`src/rtl/intra4_mode_select.sv`:
```
// Scores a stream of candidate 4x4 intra predictions against a latched source block
// and keeps the lowest-SAD candidate (earliest wins on ties).
module intra4_mode_select #(
    parameter int unsigned BIT_WIDTH  = 8,
    parameter int unsigned BLOCK_SIZE = 4,
    parameter int unsigned MODE_NUM   = 10,
    parameter int unsigned SAD_WIDTH  = BIT_WIDTH + 4
) (
    input  logic                                   clk,
    input  logic                                   rst,
    input  logic                                   start,
    input  logic [BIT_WIDTH*BLOCK_SIZE*BLOCK_SIZE-1:0] src,
    input  logic                                   pred_valid,
    output logic                                   pred_ready,
    input  logic [3:0]                             pred_mode,
    input  logic [BIT_WIDTH*BLOCK_SIZE*BLOCK_SIZE-1:0] pred,
    output logic                                   busy,
    output logic                                   done,
    output logic [3:0]                             best_mode,
    output logic [SAD_WIDTH-1:0]                   best_sad,
    output logic [BIT_WIDTH*BLOCK_SIZE*BLOCK_SIZE-1:0] best_pred
);

    localparam int unsigned PIX_NUM = BLOCK_SIZE * BLOCK_SIZE;
    localparam int unsigned BLK_W   = BIT_WIDTH * PIX_NUM;
    localparam int unsigned CNT_W   = $clog2(MODE_NUM + 1);
    localparam logic [CNT_W-1:0] CNT_LAST = CNT_W'(MODE_NUM - 1);

    typedef enum logic [1:0] {StIdle, StCollect, StDrain} state_e;

    state_e state_q, state_d;

    logic [CNT_W-1:0]     count_q;
    logic [BLK_W-1:0]     src_q;
    logic                 accept;
    logic                 drain_done;
    logic                 done_q;
    logic [3:0]           best_mode_q;
    logic [SAD_WIDTH-1:0] best_sad_q;
    logic [BLK_W-1:0]     best_pred_q;

    // Pipeline: s0 = registered candidate, s1 = abs diffs, s2 = SAD
    logic                 v0_q, v1_q, v2_q;
    logic [3:0]           mode0_q, mode1_q, mode2_q;
    logic [BLK_W-1:0]     pred0_q, pred1_q, pred2_q;
    logic [BIT_WIDTH-1:0] ad_d [PIX_NUM];
    logic [BIT_WIDTH-1:0] ad1_q [PIX_NUM];
    logic [SAD_WIDTH-1:0] sad_d;
    logic [SAD_WIDTH-1:0] sad2_q;

    assign pred_ready = (state_q == StCollect) && (count_q <= CNT_LAST);
    assign accept     = pred_valid && pred_ready;
    // Last candidate sits in s2 with nothing behind it: it compares on this edge
    assign drain_done = (state_q == StDrain) && v2_q && !v1_q && !v0_q;

    assign busy      = (state_q != StIdle) || done_q;
    assign done      = done_q;
    assign best_mode = best_mode_q;
    assign best_sad  = best_sad_q;
    assign best_pred = best_pred_q;

    always_comb begin
        for (int i = 0; i < int'(PIX_NUM); i++) begin
            if (src_q[BIT_WIDTH*i +: BIT_WIDTH] > pred0_q[BIT_WIDTH*i +: BIT_WIDTH]) begin
                ad_d[i] = src_q[BIT_WIDTH*i +: BIT_WIDTH] - pred0_q[BIT_WIDTH*i +: BIT_WIDTH];
            end else begin
                ad_d[i] = pred0_q[BIT_WIDTH*i +: BIT_WIDTH] - src_q[BIT_WIDTH*i +: BIT_WIDTH];
            end
        end
    end

    always_comb begin
        sad_d = '0;
        for (int i = 0; i < int'(PIX_NUM); i++) begin
            sad_d = sad_d + SAD_WIDTH'(ad1_q[i]);
        end
    end

    always_comb begin
        state_d = state_q;
        case (state_q)
            StIdle:    if (start) state_d = StCollect;
            StCollect: if (accept && (count_q == CNT_LAST)) state_d = StDrain;
            StDrain:   if (drain_done) state_d = StIdle;
            default:   state_d = StIdle;
        endcase
    end

    always_ff @(posedge clk) begin
        if (rst) begin
            state_q     <= StIdle;
            count_q     <= '0;
            src_q       <= '0;
            done_q      <= 1'b0;
            v0_q        <= 1'b0;
            v1_q        <= 1'b0;
            v2_q        <= 1'b0;
            best_mode_q <= '0;
            best_sad_q  <= '0;
            best_pred_q <= '0;
        end else begin
            state_q <= state_d;
            done_q  <= drain_done;
            v0_q    <= accept;
            v1_q    <= v0_q;
            v2_q    <= v1_q;
            if ((state_q == StIdle) && start) begin
                src_q      <= src;
                count_q    <= '0;
                best_sad_q <= '1;
            end
            if (accept) begin
                count_q <= count_q + 1'b1;
            end
            if (v2_q && (sad2_q < best_sad_q)) begin
                best_mode_q <= mode2_q;
                best_sad_q  <= sad2_q;
                best_pred_q <= pred2_q;
            end
        end
    end

    always_ff @(posedge clk) begin
        if (accept) begin
            mode0_q <= pred_mode;
            pred0_q <= pred;
        end
        if (v0_q) begin
            mode1_q <= mode0_q;
            pred1_q <= pred0_q;
            ad1_q   <= ad_d;
        end
        if (v1_q) begin
            mode2_q <= mode1_q;
            pred2_q <= pred1_q;
            sad2_q  <= sad_d;
        end
    end

endmodule

```
`config.mk`:
```
export PLATFORM = asap7
export DESIGN_NAME = intra4_mode_select
export DESIGN_NICKNAME = d
export VERILOG_FILES = /design/src/rtl/intra4_mode_select.sv
export SDC_FILE = /design/constraint.sdc
export NUM_CORES = 2
export LEC_CHECK = 0
export ABC_AREA = 1
export BUFFER_PORTS_ARGS = -buffer_cell BUFx2_ASAP7_75t_R
export CAP_MARGIN = 0
export CORE_AREA = 1 1 39 39.2
export CORNER = WC
export CTS_CLUSTER_DIAMETER = 10
export DETAILED_ROUTE_END_ITERATION = 16
export DIE_AREA = 0 0 40 40.2
export GPL_TIMING_DRIVEN = 0
export SETUP_SLACK_MARGIN = 10.0
export SLEW_MARGIN = 25
export SYNTH_ARGS = -nofsm -noshare
export SYNTH_HDL_FRONTEND = slang
export SYNTH_SLANG_ARGS = --single-unit
export TNS_END_PERCENT = 1
```
`constraint.sdc`:
```
# times in ps, capacitances in fF
create_clock -name clk -period 1220 [get_ports clk]
set_clock_uncertainty 15 [all_clocks]
set_input_delay 122 -clock clk [delete_from_list [all_inputs] [get_ports clk]]
set_output_delay 122 -clock clk [all_outputs]
set_load 3 [all_outputs]
```
`asap7_excerpts/config.mk`:
```
# Some lines of asap7/config.mk
# A value set with ?= is a default, which the design's own settings replace.
export DONT_USE_CELLS          = *x1p*_ASAP7* *xp*_ASAP7*
export DONT_USE_CELLS          += SDF* ICG*
export MIN_ROUTING_LAYER       ?= M2
export MIN_CLK_ROUTING_LAYER   ?= M4
export MAX_ROUTING_LAYER       ?= M7
```
`asap7_excerpts/tech.lef`:
```
# Some lines of asap7/lef/asap7_tech_1x_201209.lef
LAYER M2
  TYPE ROUTING ;
  DIRECTION HORIZONTAL ;
  WIDTH 0.018 ;
  PITCH 0.045 0.036 ;
END M2
LAYER M3
  TYPE ROUTING ;
  DIRECTION VERTICAL ;
  PITCH 0.036 ;
  WIDTH 0.018 ;
END M3
LAYER M4
  TYPE ROUTING ;
  DIRECTION HORIZONTAL ;
  PITCH 0.048 ;
  WIDTH 0.024 ;
END M4
LAYER M5
  TYPE ROUTING ;
  DIRECTION VERTICAL ;
  PITCH 0.048 ;
  WIDTH 0.024 ;
END M5
LAYER M6
  TYPE ROUTING ;
  DIRECTION HORIZONTAL ;
  PITCH 0.064 ;
  WIDTH 0.032 ;
END M6
LAYER M7
  TYPE ROUTING ;
  DIRECTION VERTICAL ;
  PITCH 0.064 ;
  WIDTH 0.032 ;
  TYPE ROUTING ;
  DIRECTION VERTICAL ;
END M7
# Some lines of asap7/lef/asap7sc7p5t_28_R_1x_220121a.lef
SITE asap7sc7p5t
  CLASS CORE ;
  SIZE 0.054 BY 0.270 ;
END asap7sc7p5t
```
`asap7_excerpts/setRC.tcl`:
```
# Some lines of asap7/setRC.tcl
# Resistance in kohm and capacitance in fF, per um of wire. Final timing uses extracted values instead.
set_layer_rc -layer M2 -resistance 4.62311E-02 -capacitance 1.84542E-01
set_layer_rc -layer M3 -resistance 3.63251E-02 -capacitance 1.53955E-01
set_layer_rc -layer M4 -resistance 2.03083E-02 -capacitance 1.89434E-01
set_layer_rc -layer M5 -resistance 1.93005E-02 -capacitance 1.71593E-01
set_layer_rc -layer M6 -resistance 1.18619E-02 -capacitance 1.76146E-01
set_layer_rc -layer M7 -resistance 1.25311E-02 -capacitance 1.47030E-01
set_wire_rc -signal -resistance 3.23151E-02 -capacitance 1.73323E-01
set_wire_rc -clock -resistance 5.13971E-02 -capacitance 1.44549E-01
```
`asap7_excerpts/cells.lib`:
```
/* An excerpt, not the whole library; the values are those that the flow read. Cells: for some kinds
   of gate, the type with the most instances after synthesis. Some cells of the worst setup path
   after synthesis are included. Delay tables are given for some arcs of that path, cut to the rows
   and columns near its slews and loads. Where several tables fit an arc's edges, the slowest sets
   its delay; tables that set no delay on this path are left out. All files have the units and
   conditions of the first. Everything else is left out. */
/* asap7/lib/NLDM/asap7sc7p5t_AO_RVT_SS_nldm_211120.lib.gz */
library (asap7sc7p5t_AO_RVT_SS_nldm_211120) {
  delay_model : table_lookup;
  capacitive_load_unit (1,ff);
  leakage_power_unit : "1pW";
  time_unit : "1ps";
  voltage_unit : "1V";
  nom_temperature : 100;
  nom_voltage : 0.63;
  operating_conditions (PVT_0P63V_100C) {
    process : 1;
    temperature : 100;
    voltage : 0.63;
  }
  lu_table_template (delay_template_7x7_x1) {
    variable_1 : input_net_transition;
    variable_2 : total_output_net_capacitance;
  }
  cell (AO21x1_ASAP7_75t_R) {
    area : 0.08748;
    leakage_power () {
      value : 1595.57;
    }
    pin (Y) {
      direction : output;
      function : "(A1 * A2) + (B)";
    }
    pin (A1) {
      direction : input;
      capacitance : 0.514506;
      rise_capacitance : 0.514506;
      fall_capacitance : 0.50706;
    }
    pin (A2) {
      direction : input;
      capacitance : 0.528252;
      rise_capacitance : 0.528014;
      fall_capacitance : 0.528252;
    }
    pin (B) {
      direction : input;
      capacitance : 0.529141;
      rise_capacitance : 0.525341;
      fall_capacitance : 0.529141;
    }
  }
  cell (AO221x1_ASAP7_75t_R) {
    area : 0.1458;
    pin (Y) {
      direction : output;
      function : "(A1 * A2) + (B1 * B2) + (C)";
      timing () {
        related_pin : "B1";
        timing_sense : positive_unate;
        timing_type : combinational;
        when : "(A1 * !A2 * B2 * !C)";
        cell_fall (delay_template_7x7_x1) {
          index_1 ("20, 40");
          index_2 ("0.72, 1.44");
          values ( \
            "44.7449, 50.2475", \
            "50.1474, 55.6475" \
          );
        }
      }
    }
    pin (A1) {
      direction : input;
      capacitance : 0.437155;
      rise_capacitance : 0.434319;
      fall_capacitance : 0.437155;
    }
    pin (A2) {
      direction : input;
      capacitance : 0.404668;
      rise_capacitance : 0.403759;
      fall_capacitance : 0.404668;
    }
    pin (B1) {
      direction : input;
      capacitance : 0.483656;
      rise_capacitance : 0.483545;
      fall_capacitance : 0.483656;
    }
    pin (B2) {
      direction : input;
      capacitance : 0.451061;
      rise_capacitance : 0.451061;
      fall_capacitance : 0.44697;
    }
    pin (C) {
      direction : input;
      capacitance : 0.447895;
      rise_capacitance : 0.443705;
      fall_capacitance : 0.447895;
    }
  }
}
/* asap7/lib/NLDM/asap7sc7p5t_INVBUF_RVT_SS_nldm_220122.lib.gz */
library (asap7sc7p5t_INVBUF_RVT_SS_nldm_211120) {
  lu_table_template (delay_template_7x7_x1) {
    variable_1 : input_net_transition;
    variable_2 : total_output_net_capacitance;
  }
  cell (INVx1_ASAP7_75t_R) {
    area : 0.04374;
    leakage_power () {
      value : 707.158;
    }
    pin (Y) {
      direction : output;
      function : "!A";
      timing () {
        related_pin : "A";
        timing_sense : negative_unate;
        timing_type : combinational;
        cell_rise (delay_template_7x7_x1) {
          index_1 ("40, 80");
          index_2 ("0.72, 1.44, 2.88");
          values ( \
            "20.1677, 26.8262, 36.9058", \
            "26.7299, 36.0015, 49.924" \
          );
        }
      }
    }
    pin (A) {
      direction : input;
      capacitance : 0.578766;
      rise_capacitance : 0.578766;
      fall_capacitance : 0.578112;
    }
  }
}
/* asap7/lib/NLDM/asap7sc7p5t_OA_RVT_SS_nldm_211120.lib.gz */
library (asap7sc7p5t_OA_RVT_SS_nldm_211120) {
  lu_table_template (delay_template_7x7_x1) {
    variable_1 : input_net_transition;
    variable_2 : total_output_net_capacitance;
  }
  cell (OAI21x1_ASAP7_75t_R) {
    area : 0.11664;
    pin (Y) {
      direction : output;
      function : "(!A1 * !A2) + (!B)";
      timing () {
        related_pin : "B";
        timing_sense : negative_unate;
        timing_type : combinational;
        when : "(!A1 * A2)";
        cell_rise (delay_template_7x7_x1) {
          index_1 ("20, 40");
          index_2 ("0.72, 1.44");
          values ( \
            "13.127, 16.0985", \
            "17.3281, 21.4782" \
          );
        }
      }
    }
    pin (A1) {
      direction : input;
      capacitance : 1.02824;
      rise_capacitance : 1.02824;
      fall_capacitance : 1.01848;
    }
    pin (A2) {
      direction : input;
      capacitance : 0.874367;
      rise_capacitance : 0.874367;
      fall_capacitance : 0.872499;
    }
    pin (B) {
      direction : input;
      capacitance : 1.16756;
      rise_capacitance : 1.16664;
      fall_capacitance : 1.16756;
    }
  }
}
/* asap7/lib/NLDM/asap7sc7p5t_SEQ_RVT_SS_nldm_220123.lib */
library (asap7sc7p5t_SEQ_RVT_SS_nldm_220123) {
  cell (DFFHQNx1_ASAP7_75t_R) {
    area : 0.2916;
    leakage_power () {
      value : 3148.24;
    }
    pin (QN) {
      direction : output;
      function : "IQN";
    }
    pin (CLK) {
      direction : input;
      capacitance : 0.446638;
      rise_capacitance : 0.446567;
      fall_capacitance : 0.446638;
    }
    pin (D) {
      direction : input;
      capacitance : 0.524726;
      rise_capacitance : 0.524726;
      fall_capacitance : 0.518657;
    }
    ff (IQN,IQNN) {
      clocked_on : "CLK";
      next_state : "!D";
    }
  }
}
/* asap7/lib/NLDM/asap7sc7p5t_SIMPLE_RVT_SS_nldm_211120.lib.gz */
library (asap7sc7p5t_SIMPLE_RVT_SS_nldm_211120) {
  lu_table_template (delay_template_7x7_x1) {
    variable_1 : input_net_transition;
    variable_2 : total_output_net_capacitance;
  }
  cell (FAx1_ASAP7_75t_R) {
    area : 0.20412;
    pin (CON) {
      direction : output;
      function : "(!A * !B) + (!A * !CI) + (!B * !CI)";
    }
    pin (SN) {
      direction : output;
      function : "(A * B * !CI) + (A * !B * CI) + (!A * B * CI) + (!A * !B * !CI)";
      timing () {
        related_pin : "CON";
        timing_sense : negative_unate;
        timing_type : combinational_fall;
        when : "(A * B * !CI)";
        cell_fall (delay_template_7x7_x1) {
          index_1 ("40, 80, 160");
          index_2 ("0.72, 1.44");
          values ( \
            "24.0216, 30.1571", \
            "32.0357, 40.5144", \
            "42.3928, 54.2927" \
          );
        }
      }
    }
    pin (A) {
      direction : input;
      capacitance : 1.68142;
      rise_capacitance : 1.68142;
      fall_capacitance : 1.67812;
    }
    pin (B) {
      direction : input;
      capacitance : 1.83977;
      rise_capacitance : 1.83875;
      fall_capacitance : 1.83977;
    }
    pin (CI) {
      direction : input;
      capacitance : 1.3961;
      rise_capacitance : 1.3915;
      fall_capacitance : 1.3961;
    }
  }
  cell (NOR2x1_ASAP7_75t_R) {
    area : 0.08748;
    leakage_power () {
      value : 1352.53;
    }
    pin (Y) {
      direction : output;
      function : "(!A * !B)";
    }
    pin (A) {
      direction : input;
      capacitance : 0.940205;
      rise_capacitance : 0.913092;
      fall_capacitance : 0.940205;
    }
    pin (B) {
      direction : input;
      capacitance : 0.955654;
      rise_capacitance : 0.955654;
      fall_capacitance : 0.953931;
    }
  }
}
```
Yosys cells after proc, flatten, opt, wreduce, memory -nomap -nowiden --
Index checks and enable logic that the tools add are counted.
Word-level totals: input port bits 264, output and inout port bits 147, flip-flop bits (word level) 818, word-level logic and storage cells 145
Cells by class: order comparisons 18, add/sub/neg operators 48, reductions and logical operators 16, equality and inequality tests 6, mux-type cells 24
Operators by type and width (count):
- 8-bit subtractor | 32
- 12-bit by 8-bit adder with 12-bit output | 11
- 8-bit greater-than comparator | 16
- 8-bit two-way mux | 16
- 12-bit two-way mux | 2
- 11-bit by 8-bit adder with 12-bit output | 1
- 12-bit less-than comparator | 1
- 10-bit by 8-bit adder with 11-bit output | 1
- 9-bit by 8-bit adder with 10-bit output | 1
- 8-bit by 8-bit adder with 9-bit output | 1
- 1-bit logical AND | 8
- 4-bit two-way mux | 2
- 2-bit two-way mux | 3
- 2-bit one-hot mux with 3 select lines | 1
- 2-bit nonzero test | 3
- 4-bit by 1-bit adder with 4-bit output (second input constant) | 1
- 4-bit == test (second input constant) | 1
- 4-bit less-or-equal comparator (second input constant) | 1
- 2-bit != test (second input constant) | 2
- 3-bit AND reduction | 1
- 2-bit by 1-bit == test with 1-bit output (second input constant) | 1
- 2-bit == test (second input constant) | 1
- 1-bit zero test | 2
- 2-bit zero test | 1
- other kinds (2) | 2

Longest topological paths before layout --
word-level depth 15, mapped depth 22, depth with buffers taken out 22

Worst setup path before layout --
Ideal clock, no wire load.
path kind reg-to-reg, start register ad1_q[82] (netlist name), end register sad2_q[10], period minus slack after synthesis 1128.7 ps, stages on the path, launching flop included 21, data arrival time 1084.6 ps, path buffers 0, data required time 1176.0 ps, setup time 29.0 ps, setup slack 91.3 ps, cell sequence DFFHQNx1 > INVx1 > FAx1 > FAx1 > FAx1 > INVx1 > FAx1 > FAx1 > FAx1 > INVx1 > NAND3x1 > INVx1 > FAx1 > INVx1 > AO221x1 > OAI21x1 > INVx1 > AND3x1 > AO21x1 > XNOR2x2 > AO21x1
On the way: cells in the longest elaborated chain, start to end 11
Ends and longest elaborated chain:
- start, declared | line 47 | logic [BIT_WIDTH-1:0] ad1_q [PIX_NUM];
- start signal, assigned | line 131 | ad1_q <= ad_d;
- 12-bit by 8-bit adder with 12-bit output (11 in a row) | line 75 | sad_d = sad_d + SAD_WIDTH'(ad1_q[i]);
- end signal, assigned | line 136 | sad2_q <= sad_d;
- end, declared | line 49 | logic [SAD_WIDTH-1:0] sad2_q;
Every way passes these cells. A chain may end at the register's enable or synchronous reset.

Worst setup path in the final report --
start register ad1_q[90] (netlist name), end register sad2_q[10]
On the way: cells in the longest elaborated chain, start to end 12
Ends and longest elaborated chain (line):
- 11-bit by 8-bit adder with 12-bit output | 75
- 12-bit by 8-bit adder with 12-bit output (11 in a row) | 75
Every way passes these cells.

Cells and area after synthesis, for the excerpt's cell types --
Cells by type:
- DFFHQNx1 | count 818, total area 238.529 µm²
- INVx1 | count 784, total area 34.292 µm²
- NOR2x1 | count 621, total area 54.325 µm²
- AO21x1 | count 607, total area 53.100 µm²
- OAI21x1 | count 286, total area 33.359 µm²
- FAx1 | count 108, total area 22.045 µm²
- AO221x1 | count 16, total area 2.333 µm²
- types not in the excerpt (36) | count 1893, total area 193.637 µm²
- all cells | count 5133, total area 631.620 µm²

Worst setup path after synthesis, arc by arc --
Ideal clock, no wire load.
Launch: path kind reg-to-reg, clock arrival at the launching flip-flop 0.0 ps
Arcs:
- DFFHQNx1 | timing arc CLK -> QN, transitions rise -> fall, input slew 0.0 ps, output load 1.45 fF, cell delay 75.5 ps
- INVx1 | timing arc A -> Y, transitions fall -> rise, input slew 40.2 ps, output load 1.84 fF, cell delay 29.7 ps
- FAx1 | timing arc B -> SN, transitions rise -> fall, input slew 36.3 ps, output load 1.84 fF, cell delay 100.1 ps
- FAx1 | timing arc B -> CON, transitions fall -> rise, input slew 69.0 ps, output load 1.68 fF, cell delay 63.1 ps
- FAx1 | timing arc CON -> SN, transitions rise -> fall, input slew 87.0 ps, output load 1.40 fF, cell delay 41.2 ps
- FAx1 | timing arc CI -> CON, transitions fall -> rise, input slew 64.6 ps, output load 1.84 fF, cell delay 60.5 ps
- FAx1 | timing arc CON -> SN, transitions rise -> fall, input slew 90.7 ps, output load 0.58 fF, cell delay 31.7 ps
- INVx1 | timing arc A -> Y, transitions fall -> rise, input slew 48.5 ps, output load 1.39 fF, cell delay 28.3 ps
- FAx1 | timing arc CI -> SN, transitions rise -> rise, input slew 33.3 ps, output load 1.84 fF, cell delay 90.4 ps
- FAx1 | timing arc B -> CON, transitions rise -> fall, input slew 104.3 ps, output load 1.68 fF, cell delay 61.2 ps
- FAx1 | timing arc CON -> SN, transitions fall -> rise, input slew 67.7 ps, output load 1.39 fF, cell delay 42.6 ps
- FAx1 | timing arc CI -> CON, transitions rise -> fall, input slew 88.7 ps, output load 1.09 fF, cell delay 47.9 ps
- FAx1 | timing arc CON -> SN, transitions fall -> rise, input slew 55.4 ps, output load 0.58 fF, cell delay 29.4 ps
- INVx1 | timing arc A -> Y, transitions rise -> fall, input slew 59.7 ps, output load 2.07 fF, cell delay 32.2 ps
- NAND3x1 | timing arc B -> Y, transitions fall -> rise, input slew 34.5 ps, output load 1.45 fF, cell delay 33.1 ps
- INVx1 | timing arc A -> Y, transitions rise -> fall, input slew 55.2 ps, output load 2.19 fF, cell delay 31.9 ps
- FAx1 | timing arc A -> CON, transitions fall -> rise, input slew 34.5 ps, output load 2.05 fF, cell delay 54.7 ps
- INVx1 | timing arc A -> Y, transitions rise -> fall, input slew 91.5 ps, output load 0.48 fF, cell delay 22.7 ps
- AO221x1 | timing arc B1 -> Y, transitions fall -> fall, input slew 25.0 ps, output load 1.17 fF, cell delay 49.5 ps
- OAI21x1 | timing arc B -> Y, transitions fall -> rise, input slew 23.8 ps, output load 1.36 fF, cell delay 16.8 ps
- INVx1 | timing arc A -> Y, transitions rise -> fall, input slew 38.2 ps, output load 0.55 fF, cell delay 16.2 ps
- AND3x1 | timing arc A -> Y, transitions fall -> fall, input slew 16.0 ps, output load 0.99 fF, cell delay 25.7 ps
- AO21x1 | timing arc A1 -> Y, transitions fall -> fall, input slew 15.2 ps, output load 0.77 fF, cell delay 32.9 ps
- XNOR2x2 | timing arc B -> Y, transitions fall -> rise, input slew 15.8 ps, output load 0.51 fF, cell delay 42.2 ps
- AO21x1 | timing arc A1 -> Y, transitions rise -> rise, input slew 13.7 ps, output load 0.52 fF, cell delay 25.3 ps
End of the path: data arrival time 1084.6 ps, data required time 1176.0 ps, setup slack 91.3 ps

==> metrics.txt <==
outcome=finished, final reports clean; fin nets=6,182; post-DP HPWL=11,800 um; largest net degree at the start of global routing=24; WL per Instance=approximately 2.4 um; Die Area=0.00161 sq mm; post-synthesis sequential area ratio=a little under two fifths; final hold vios=0; critical path required time=1341 ps; global-route wire length before repair=approximately 22,000 um; Fmax=0.821 GHz; Starting Density=43.7%; vias in the first global route=39,800; clock root buffer=BUFx8; Avg Synthesized Cell Area=roughly 0.12 sq um; max-capacitance violation count=0; crit path cell chain=INVx2, FAx1, FAx1, FAx1, INVx1, FAx1, FAx1, FAx1, INVx1, NAND3x1, INVx2, FAx1, INVx1, AO221x1, OAI21x1, INVx1, AND3x1, AO21x1, XNOR2x2, AO21x1; asr flop ratio synth=0%; H-tree Lvls=2; CP startpoint kind=flop; crit share post-route=99.9%; RSZ-0062 raised after global routing=yes; Synth Flop Type=DFFHQNx1; Period minus WS final=1219 ps; total clock sinks=just over 800; Layout area overhead=12.5%; hold depth=3; CP max stage cell=FAx1; total number of vias=43,200; Ant. Diodes=0; Ports=between 400 and 500; DRT iter0 DRCs=761; Die H=40.2 um; total track usage=10.9%; Slew Limit Fails=0; critical path peak fanout=2; worst setup margin=1.41 ps; clk slew on worst S/H paths=26 ps; row count=141; Mapped Nets=5,505; Buffers on Ports=408; CP most frequent cell=FAx1; Arrival @ worst endpoint=1339 ps; CP Capture Type=flop; remaining antenna violation count=0; Core Area=0.00145 sq mm; Hold/Removal Path Class=in -> reg; Clock Latency Late Sink=155 ps; Critical Setup Path Class=reg -> reg; Max-slew headroom=38.4%; CTS tree=built; Max stage delay on crit path=~130 ps; Synth Instances=between 5,000 and 6,000; dpl ws=-46.1 ps; cts bufs inserted=50; gpl congestion=0.596; # setup viols final=0; vias per cell=a little under 7; synthesized area=632 sq um; yosys warns=1; library cells used by synthesis=43; worst slew pin tran=197 ps; #FFs+latches synth=818; Die X-Extent=40 um; drt drc=0; WL final=14,900 um; cells on worst reg2reg path=20; DRT Pass-1 Iters=4; CTS max path bufs=3; global route overflow=0; share of cells above drive strength 1=between 30 and 40%
kinds of logic (layout without fill, tap and decap cells):
group	Yosys count	after routing	synth area share [%]
compound gates	1460	1460	23.8
xor+xnor	118	118	3.01
fa+ha+maj	179	179	4.97
buf+inv	1118	1835	9.67
flops	818	818	37.8
simple gates	1440	1440	20.8
final timing paths:
kind / slack [ps] / to / from
max reg2reg: 1 / sad2_q[10] / ad1_q[90]
min: 15 / pred0_q[94] / pred[94]
min reg2reg: 62 / ad1_q[35] / ad1_q[35]
max: 1 / sad2_q[10] / ad1_q[90]
worst max-delay path, delay by kind of cell, from the launching register on:
family	cells	cell delay (ps)
AOI/OAI and AO/OA	4	127
xor gates and xnor gates	1	53
adders and majority gates	7	699
buffers and inverters	6	150
DFF	1	87
and+or+nand+nor	2	68
flip-flops by register name, indices dropped and copies added (netlist names):
register   cells
mode1_q        4
state_q        2
ad1_q        128
best_sad      12
v1_q           1
best_mode      4
v0_q           1
mode2_q        4
sad2_q        12
src_q        128
done           1
best_pred    128
pred0_q      128
pred2_q      128
count_q        4
mode0_q        4
pred1_q      128
v2_q           1
per-layer routing:
metal	up-vias	wire [um]	global-route usage (%)
M5	0	414	1.90
M1	17300	-	-
M2	23800	6490	27.5
M7	-	0	0
M4	303	1040	2.14
M3	1732	6950	21.8
M6	0	0	0
cell usage in the layout (no fill, tap or decap), types with 15 or more instances in the layout:
| cell | n |
|---|---|
| AO221x1 | 16 |
| AND2x4 | 15 |
| BUFx16f | 48 |
| INVx1 | 780 |
| INVx3 | 22 |
| AND3x1 | 194 |
| FAx1 | 108 |
| BUFx2 | 882 |
| NOR2x1 | 621 |
| AND2x2 | 99 |
| OR2x2 | 37 |
| INVx2 | 29 |
| AOI21x1 | 224 |
| MAJx2 | 71 |
| NAND2x1 | 389 |
| XNOR2x2 | 28 |
| OA21x2 | 235 |
| BUFx6f | 22 |
| OA211x2 | 67 |
| XOR2x2 | 84 |
| DFFHQNx1 | 818 |
| NAND2x2 | 55 |
| OAI21x1 | 286 |
| AO21x1 | 607 |
timing repair:
item / 4_1_cts / 5_1_grt
setup endpoints to repair: 5 / 5
pin swaps: 12 / 16
gates resized for setup: 3 / 1
setup buffers: 6 / 5
endpoints found under the hold margin: 198 / 3
hold buffers: 203 / 3
cell type report:
class / count / area (sq um)
buffer: 292 / 24.0
clock buffer: 71 / 19.4
clock inverter: 21 / 3.51
fill: 7810 / 735
inverter: 826 / 37.1
multi-input combinational: 3197 / 332
sequential: 818 / 239
tap: 353 / 10.3
timing repair buffer: 625 / 45.6
stage by stage:
step | TNS [ps] | hold slack (ps) | instance area [sq um] | cells | util [%]
2_1_floorplan | 0 | 59.4 | 632 | 5133 | -
3_3_place_gp | -65.6 | 61.2 | 672 | 5894 | 46.5
3_5_place_dp | -95.2 | 62.1 | 672 | 5894 | 46.5
4_1_cts | 0 | 0.617 | 710 | 6195 | 49.1
5_1_grt | -102 | 0.328 | 710 | 6203 | 49.2
6_report | 0 | 14.8 | 710 | 6203 | 49.2
cells in the mapped netlist, drive strengths merged (3+ instances only):
cell / count / area share, %
OR3: 10 / 0.14
MAJ: 71 / 1.5
OA21: 235 / 3.8
INV: 826 / 5.9
AOI22: 3 / 0.069
XOR2: 87 / 2.2
AND2: 114 / 1.7
OR2: 38 / 0.54
AOI211: 13 / 0.36
FA: 108 / 3.5
OA211: 67 / 1.2
AND4: 3 / 0.048
AO21: 611 / 8.5
DFFHQN: 818 / 38
XNOR2: 31 / 0.79
NOR3: 6 / 0.15
AO22: 4 / 0.083
NOR2: 628 / 8.8
AO221: 16 / 0.37
BUF: 292 / 3.8
OAI21: 286 / 5.3
NAND2: 444 / 6.7
AOI21: 224 / 4.1
AND3: 194 / 2.7
Power is left out: the tool's default activity adds up to more than one toggle a clock period on the data nets, which glitch-free logic cannot reach.
